### config.mk
export PLATFORM = asap7
export DESIGN_NAME = pipe_ctrl_unit
export DESIGN_NICKNAME = d
export VERILOG_FILES = /design/src/rtl/pipe_ctrl_unit.sv
export SDC_FILE = /design/constraint.sdc
export NUM_CORES = 1
export LEC_CHECK = 0
export ABC_AREA = 1
export BUFFER_PORTS_ARGS = -buffer_cell BUFx2_ASAP7_75t_R
export CELL_PAD_IN_SITES_DETAIL_PLACEMENT = 1
export CELL_PAD_IN_SITES_GLOBAL_PLACEMENT = 1
export CORE_ASPECT_RATIO = 0.7
export CORE_MARGIN = 1
export CORE_UTILIZATION = 48
export CORNER = TC
export DETAILED_ROUTE_END_ITERATION = 10
export PLACE_DENSITY = 0.88
export SETUP_SLACK_MARGIN = 5.0
export SYNTH_ARGS = -nofsm -noshare
export SYNTH_HDL_FRONTEND = slang
export SYNTH_SLANG_ARGS = --single-unit
### constraint.sdc
# times in ps, capacitances in fF
create_clock -name clk -period 640 [get_ports clk]
set_input_delay 128 -clock clk [delete_from_list [all_inputs] [get_ports clk]]
set_output_delay 128 -clock clk [all_outputs]
set_load 0.5 [all_outputs]
### src/rtl/pipe_ctrl_unit.sv
// +--------------------------------------------------------------------------+
// | pipe_ctrl_unit: pipelined MIPS control decode, load-use/branch hazards    |
// | Rev 1.0                                                                   |
// +--------------------------------------------------------------------------+
`default_nettype none

module pipe_ctrl_unit #(
  parameter int REG_W     = 5,
  parameter int ALUOP_W   = 3,
  parameter int HAZARD_EN = 1,
  parameter int CNT_W     = 16
) (
  input  logic               clk,
  input  logic               rst_n,
  input  logic [5:0]         opc_id,
  input  logic [REG_W-1:0]   rs_id,
  input  logic [REG_W-1:0]   rt_id,
  input  logic               zero_mem,
  output logic [ALUOP_W+1:0] ex_ctrl,
  output logic [2:0]         m_ctrl,
  output logic [1:0]         wb_ctrl,
  output logic               pc_write,
  output logic               ifid_write,
  output logic               if_flush,
  output logic               illegal_ex,
  output logic [CNT_W-1:0]   perf_stalls,
  output logic [CNT_W-1:0]   perf_flushes
);

  localparam logic [5:0] OP_R    = 6'b000000;
  localparam logic [5:0] OP_LW   = 6'b100011;
  localparam logic [5:0] OP_SW   = 6'b101011;
  localparam logic [5:0] OP_BEQ  = 6'b000100;
  localparam logic [5:0] OP_ADDI = 6'b001000;
  localparam logic [5:0] OP_SLTI = 6'b001010;
  localparam logic [5:0] OP_ANDI = 6'b001100;
  localparam logic [5:0] OP_ORI  = 6'b001101;

  logic               alu_src, reg_dst, mem_write, mem_read, branch, mem_to_reg, reg_write;
  logic [ALUOP_W-1:0] alu_op;
  logic               dec_ill;

  logic [ALUOP_W+1:0] idex_ex_q, idex_ex_d;
  logic [2:0]         idex_m_q, idex_m_d, exmem_m_q, exmem_m_d;
  logic [1:0]         idex_wb_q, idex_wb_d, exmem_wb_q, exmem_wb_d, memwb_wb_q, memwb_wb_d;
  logic [REG_W-1:0]   idex_rt_q, idex_rt_d;
  logic               illegal_q, illegal_d;
  logic [CNT_W-1:0]   stalls_q, stalls_d, flushes_q, flushes_d;
  logic               taken, hazard, stall;

  always_comb begin
    alu_src    = 1'b0;
    reg_dst    = 1'b0;
    mem_write  = 1'b0;
    mem_read   = 1'b0;
    branch     = 1'b0;
    mem_to_reg = 1'b0;
    reg_write  = 1'b0;
    alu_op     = '0;
    dec_ill    = 1'b0;
    case (opc_id)
      OP_R:    begin reg_dst = 1'b1; alu_op = ALUOP_W'(3'b010); mem_to_reg = 1'b1; reg_write = 1'b1; end
      OP_LW:   begin alu_src = 1'b1; mem_read = 1'b1; reg_write = 1'b1; end
      OP_SW:   begin alu_src = 1'b1; mem_write = 1'b1; end
      OP_BEQ:  begin alu_op = ALUOP_W'(3'b001); branch = 1'b1; end
      OP_ADDI: begin alu_src = 1'b1; mem_to_reg = 1'b1; reg_write = 1'b1; end
      OP_SLTI: begin alu_op = ALUOP_W'(3'b100); alu_src = 1'b1; mem_to_reg = 1'b1; reg_write = 1'b1; end
      OP_ANDI: begin alu_op = ALUOP_W'(3'b101); alu_src = 1'b1; mem_to_reg = 1'b1; reg_write = 1'b1; end
      OP_ORI:  begin alu_op = ALUOP_W'(3'b111); alu_src = 1'b1; mem_to_reg = 1'b1; reg_write = 1'b1; end
      default: dec_ill = 1'b1;
    endcase
  end

  // A taken branch squashes the load-use stall: the dependent instruction is wrong-path anyway.
  assign taken  = exmem_m_q[0] & zero_mem;
  assign hazard = (HAZARD_EN != 0) & idex_m_q[1] & (idex_rt_q != '0) &
                  ((idex_rt_q == rs_id) | (idex_rt_q == rt_id));
  assign stall  = hazard & ~taken;

  always_comb begin
    idex_ex_d  = {alu_src, alu_op, reg_dst};
    idex_m_d   = {mem_write, mem_read, branch};
    idex_wb_d  = {mem_to_reg, reg_write};
    idex_rt_d  = rt_id;
    illegal_d  = dec_ill;
    exmem_m_d  = idex_m_q;
    exmem_wb_d = idex_wb_q;
    memwb_wb_d = exmem_wb_q;
    stalls_d   = stalls_q;
    flushes_d  = flushes_q;
    if (taken || stall) begin
      idex_ex_d = '0;
      idex_m_d  = '0;
      idex_wb_d = '0;
      idex_rt_d = '0;
      illegal_d = 1'b0;
    end
    if (taken) begin
      exmem_m_d  = '0;
      exmem_wb_d = '0;
    end
    if (stall && (stalls_q != '1))
      stalls_d = stalls_q + 1'b1;
    if (taken && (flushes_q != '1))
      flushes_d = flushes_q + 1'b1;
  end

  always_ff @(posedge clk) begin
    if (!rst_n) begin
      idex_ex_q  <= '0;
      idex_m_q   <= '0;
      idex_wb_q  <= '0;
      idex_rt_q  <= '0;
      illegal_q  <= 1'b0;
      exmem_m_q  <= '0;
      exmem_wb_q <= '0;
      memwb_wb_q <= '0;
      stalls_q   <= '0;
      flushes_q  <= '0;
    end else begin
      idex_ex_q  <= idex_ex_d;
      idex_m_q   <= idex_m_d;
      idex_wb_q  <= idex_wb_d;
      idex_rt_q  <= idex_rt_d;
      illegal_q  <= illegal_d;
      exmem_m_q  <= exmem_m_d;
      exmem_wb_q <= exmem_wb_d;
      memwb_wb_q <= memwb_wb_d;
      stalls_q   <= stalls_d;
      flushes_q  <= flushes_d;
    end
  end

  assign ex_ctrl      = idex_ex_q;
  assign m_ctrl       = exmem_m_q;
  assign wb_ctrl      = memwb_wb_q;
  assign illegal_ex   = illegal_q;
  assign pc_write     = ~stall;
  assign ifid_write   = ~stall;
  assign if_flush     = taken;
  assign perf_stalls  = stalls_q;
  assign perf_flushes = flushes_q;

endmodule

`default_nettype wire

==> impl_metrics.toml, run 1 <==
[status]
outcome = "completed"

[sta]
finalHoldViolCount = 0
worst_pin_slew_ps = 220
max_freq_mhz = 2170
fin_crit_sh = 0.720
fin_skew_ps = 5.35
rsz0062_at_grt = "no"
slew_violations = 0
layout_setup_ws_ps = 179
slew_headroom = 0.312
min_period_ps = 461
fin_tns_setup_ps = 0
setup_viol = 0

[placement]
routabilityCongestion = 0.521
dp_slack_ps = 178
dp_hpwl_um = 652
placed_cells = 477
port_buffers = 64

[worst_setup_path]
cp_cell_sequence = "BUFx2 -> XNOR2x2 -> NOR2x1 -> INVx1 -> NOR2x1 -> OAI21x1 -> NOR2x2 -> INVx4 -> BUFx2"
criticalPathCategory = "input port to output pin"
crit_required_ps = 512
cp.arrival_ps = 333
crit_family = "buffers and inverters"
cpPeakStageDelay_ps = 32
critPathSlowestCell = "OAI21x1"
endpoint_kind = "output pin"
start_kind = "input port"
critPathBufInv = 4
critPathMaxFanout = 17

[pwr]
powerDensity_mw_per_mm2 = 3280
ir_drop_uv = 1150
finalPower_w = 0.000171
leakagePower_nw = 46.6

[synthesis]
synth-adder-area-share = 0
syn-instance-count = 365
ys_seq_area_frac = 0.349
ys_ff_latch = 55
avgSynthCellArea_um2 = 0.126
synth_xor_area_frac = 0.0942
synth_comb_area_leader = "simple AND/OR/NAND/NOR gates"
netlist.area_leader.share = 0.349
yosysUniqueCellTypes = 30
synth.area.top_cells = "DFFHQNx1 (35%), XOR2x2 (8.4%), NAND2x1 (7.6%)"
synth_area_um2 = 46.0
synth.largest_area_cell = "DFFHQNx1"
ys_warn_count = 1
synth_compound_area_frac = 0.172
synth_nets = 384
synthSimpleGateAreaFrac = 0.289

[route]
drc_errors = 0
wire_per_inst_um = 1.67
wl_m2_um = 338
drtIter0Drc = 16
dr.pass1.iters = 2
wl_um = 808
dr_wl_m3_um = 373
wl_m4_um = 58
vias = 2947
ant_nets = 0
via_per_inst = 6.08

[final_layout]
diodes = 0
syn_to_final_growth_pct = 13.2
fillCellCount = 710
nNetsFinal = 443
final_cells = 485
drive_above_1_share = 0.327

[clock_network]
clock_path_buffers = 2
cts_tree = "built"
ctsRootBufferMaster = "BUFx4"
clk_latency_ps = 61
post-cts-setup-buffers = 0
path_clk_slew_ps = 32
cts_hold_buf = 0
cts_num_sinks = 55
cts-htree-levels = 2
ctsResizeCount = 0
cts_buffers = 5

[grt]
grt_first_pass_wirelength_mm = 1.37
grtUsageTotal = 0.0751
grt_pass1_vias = 3037
overflow = 0
grt_max_degree = 23

[hold_path]
holdCritPathClass = "flip-flop to flip-flop"

[die]
initial_core_util = 0.487
rows = 30
die_w_um = 13.7
core-area_um2 = 94.5
die-area_um2 = 140
top_level_ports = 65
dieHeight_um = 10.2

[job]
max_cap_violations = 0
-- power breakdown --
group / switching (W) / internal [W] / leakage [nW] / total [W]
clock network: 0.0000366 / 0.0000176 / 1.03 / 0.0000542
logic: 0.00000713 / 0.00000657 / 33.5 / 0.0000137
registers: 0.000000841 / 0.000102 / 12.1 / 0.000103
total: 0.0000446 / 0.000126 / 46.6 / 0.000171
-- layer usage --
metal  vias to the layer above  track usage  part of all wire
M1                        1228            -                 -
M7                           -            0                 0
M5                           0       0.0243             0.047
M3                         113        0.148              0.46
M4                          43       0.0280             0.072
M2                        1563        0.165              0.42
M6                           0            0                 0
-- metrics by stage --
stage	util	cell area [µm²]	hold slack, ps
3_5_place_dp	0.542	51.2	49.4
6_report	0.551	52.0	45.9
3_3_place_gp	0.542	51.2	49.7
5_1_grt	0.551	52.0	47.6
4_1_cts	0.551	52.0	46.5
2_1_floorplan	-	46.0	48.6
-- synthesized netlist by cell type --
cell type / instances
INVx2: 4
NAND2x1: 40
OAI21x1: 29
AND3x4: 1
NOR3x1: 2
AND4x1: 1
NOR2x1: 36
AND2x2: 16
INVx4: 1
AO21x1: 8
NAND2x2: 3
XOR2x2: 24
OR5x1: 2
DFFHQNx1: 55
NAND3x2: 1
INVx1: 65
AND3x1: 10
BUFx5: 1
XNOR2x2: 3
NOR2x2: 7
BUFx4f: 1
NAND3x1: 5
OR2x2: 1
OR3x1: 3
OA21x2: 3
BUFx6f: 3
NOR3x2: 2
BUFx3: 3
BUFx2: 5
AOI21x1: 30
-- logic make-up after synthesis --
kind of cell | after synthesis
flip-flops | 55
AO/OA/AOI/OAI | 70
AND/OR/NAND/NOR | 130
XOR/XNOR | 27
buffers and inverters | 83
-- path summary, 6_finish.rpt --
check	from	to	slack, ps	cells after the start
max	rt_id[3]	pc_write	179	9
min	idex_m_q[0]	m_ctrl[0]	46	1
max reg2reg	perf_flushes[0]	perf_flushes[5]	245	9
min reg2reg	idex_m_q[0]	m_ctrl[0]	46	1
-- cell type report --
cell class	count	area, µm²	share of cell area
multi-input cells	227	25.5	0.490
flip-flops and latches	55	16.0	0.308
repair buffers	65	4.75	0.0913
inverters	70	3.16	0.0608
well taps	60	1.75	0.0336
clock buffers	5	0.510	0.00981
clock inverters	3	0.335	0.00644
-- registers in the layout, summed over array words and instances, names as in the netlist, 3 cells and up --
register and cells:
perf_stalls 16, idex_rt_q 5, m_ctrl 3, ex_ctrl 5, perf_flushes 16, idex_m_q 3
-- cell usage in the layout (no fill, tap or decap), drive strengths merged, types with 4 or more instances in the layout --
cell    synthesis  routed
OAI21          29      29
NAND2          43      43
NAND3           6       6
XOR2           24      24
AO21            8       8
BUF            13      70
AOI21          30      30
AND2           16      16
NOR3            4       4
AND3           11      11
DFFHQN         55      55
INV            70      73
NOR2           43      43
Note: power is estimated with default switching activity, not from simulation.
==> run 2, diff against run 1 <==
--- a/config.mk
+++ b/config.mk
@@ -11,10 +11,10 @@
 export CELL_PAD_IN_SITES_GLOBAL_PLACEMENT = 1
 export CORE_ASPECT_RATIO = 0.7
 export CORE_MARGIN = 1
-export CORE_UTILIZATION = 48
+export CORE_UTILIZATION = 44
 export CORNER = TC
 export DETAILED_ROUTE_END_ITERATION = 10
-export PLACE_DENSITY = 0.88
+export PLACE_DENSITY = 0.82
 export SETUP_SLACK_MARGIN = 5.0
 export SYNTH_ARGS = -nofsm -noshare
 export SYNTH_HDL_FRONTEND = slang
==> constraint.sdc (replaced) <==
# times in ps, capacitances in fF
create_clock -name clk -period 480 [get_ports clk]
set_input_delay 96 -clock clk [delete_from_list [all_inputs] [get_ports clk]]
set_output_delay 96 -clock clk [all_outputs]
set_load 0.5 [all_outputs]
==> run 2 against run 1 <==
Count of clock-buffer cells in the layout is 1 higher. Final cell count increased by 0.62%. First-iteration DRC count is 44% higher. Total power grew 35%. Hold slack improved by 2.6 ps. Clock skew is 1.6 ps lower. Design area is 0.36% higher. Sequential cell count stayed put. Combinational power is 34% higher. Register-to-register slack worse by 130 ps. Critical path type is now flip-flop to output pin. Non-clock buffer count increased by 1.
==> impl_metrics.toml, run 2 (synthesized netlist as in run 1, its figures left out) <==
[status]
outcome = "completed"

[job]
max_cap_violations = 0

[final_layout]
ff_latch_area_um2 = 16.0
syn_to_final_growth_pct = 13.6
fillCellCount = 739
final_cell_mix = "INVx1 (65), BUFx2 (64), DFFHQNx1 (55)"
multiInputGateArea_um2 = 25.5
final_common_cell = "INVx1"
diodes = 0
nNetsFinal = 444
drive_above_1_share = 0.329

[die]
rows = 31
die_w_um = 14.2
initial_core_util = 0.452
dieHeight_um = 10.6
die-area_um2 = 150
top_level_ports = 65
core-area_um2 = 102

[worst_setup_path]
critPathMaxFanout = 17
start_kind = "flip-flop"
endpoint_kind = "output pin"
critPathSlowestCell = "DFFHQNx1"
cp_cell_sequence = "XNOR2x2 -> NOR2x1 -> INVx1 -> NOR2x1 -> OAI21x1 -> NOR2x2 -> INVx4 -> BUFx2"
crit_family = "flip-flops"
cp.arrival_ps = 325
critPathBufInv = 3
cp_common_cell = "NOR2x1"
rrSetupSlack_ps = 116
crit_required_ps = 384
cpPeakStageDelay_ps = 70
criticalPathCategory = "flip-flop to output pin"

[grt]
overflow = 0
grt_max_degree = 22
grt_pass1_vias = 2946
grtUsageTotal = 0.0676
grt_first_pass_wirelength_mm = 1.31

[sta]
slew_violations = 0
fin_tns_setup_ps = 0
rsz0062_at_grt = "no"
worst_pin_slew_ps = 160
slew_headroom = 0.501
finalHoldViolCount = 0
fin_skew_ps = 3.73
setup_viol = 0
max_freq_mhz = 2370
fin_crit_sh = 0.878
min_period_ps = 421

[route]
wl_m2_um = 352
dr.pass1.iters = 3
via_per_inst = 6.00
wl_m4_um = 64
wl_um = 791
wire_per_inst_um = 1.62
vias = 2928
drc_errors = 0
ant_nets = 0
dr_wl_m3_um = 345
drtIter0Drc = 23

[clock_network]
ctsResizeCount = 0
post-cts-setup-buffers = 0
cts-htree-levels = 2
cts_num_sinks = 55
path_clk_slew_ps = 30
cts_tree = "built"
clock_path_buffers = 2
cts_buffers = 5
clk_latency_ps = 59
cts_hold_buf = 0
ctsRootBufferMaster = "BUFx4"

[placement]
dp_hpwl_um = 646
port_buffers = 64
routabilityCongestion = 0.549

[hold_path]
holdCritPathClass = "flip-flop to flip-flop"

[pwr]
powerDensity_mw_per_mm2 = 4400
finalPower_w = 0.000230
leakagePower_nw = 46.9
ir_drop_uv = 1410
==> run 2: cell count changes in the layout (fill, tap and decap cells not counted) <==
cell	delta
BUFx10	+1
INVx8	-1
INVx6	-1
INVx5	+1
BUFx3	+1
==> run 2: final timing paths <==
path | from | to | cells after the start
worst max register to register | perf_flushes[0] | perf_flushes[1] | 9
worst max-delay path | idex_rt_q[3] | pc_write | 8
worst min register to register | exmem_wb_q[1] | wb_ctrl[1] | 1
worst min-delay path | exmem_wb_q[1] | wb_ctrl[1] | 1
==> run 2: area by class of cell <==
type                    instances  area share
multi-input cells             227       0.488
flip-flops and latches         55       0.307
repair buffers                 66      0.0927
inverters                      70      0.0606
well taps                      62      0.0346
clock buffers                   6      0.0137
clock inverters                 2     0.00335
==> run 2: worst register-to-register path, delay by kind of cell, from the launching register on <==
family          cells  stage delay [ps]
compound gates      3              107
buf+inv             1               53
simple gates        5              114
flops               1               80
==> run 2: metal layers <==
metal | share of wire | track usage | up-vias
M7 | 0 | 0 | -
M6 | 0 | 0 | 0
M5 | 0.035 | 0.0195 | 0
M4 | 0.081 | 0.0265 | 36
M3 | 0.44 | 0.121 | 107
M2 | 0.45 | 0.164 | 1555
M1 | - | - | 1230
==> run 2: report_power, final <==
group | switching, W | internal, W | total, W
clock network | 0.0000446 | 0.0000300 | 0.0000746
registers | 0.00000115 | 0.000136 | 0.000137
logic | 0.00000957 | 0.00000877 | 0.0000184
total | 0.0000553 | 0.000175 | 0.000230
==> run 2: metrics by stage <==
stage                      util  instances  setup slack [ps]  area, µm²  hold WS [ps]
after floorplan               -        365               108       46.0          48.6
after global placement    0.505        480              83.1       51.3          49.1
after detailed placement  0.505        480              81.4       51.3          49.5
after CTS                 0.514        488              54.5       52.2          49.0
after global routing      0.514        488              43.2       52.2          49.1
final                     0.514        488              58.7       52.2          48.5
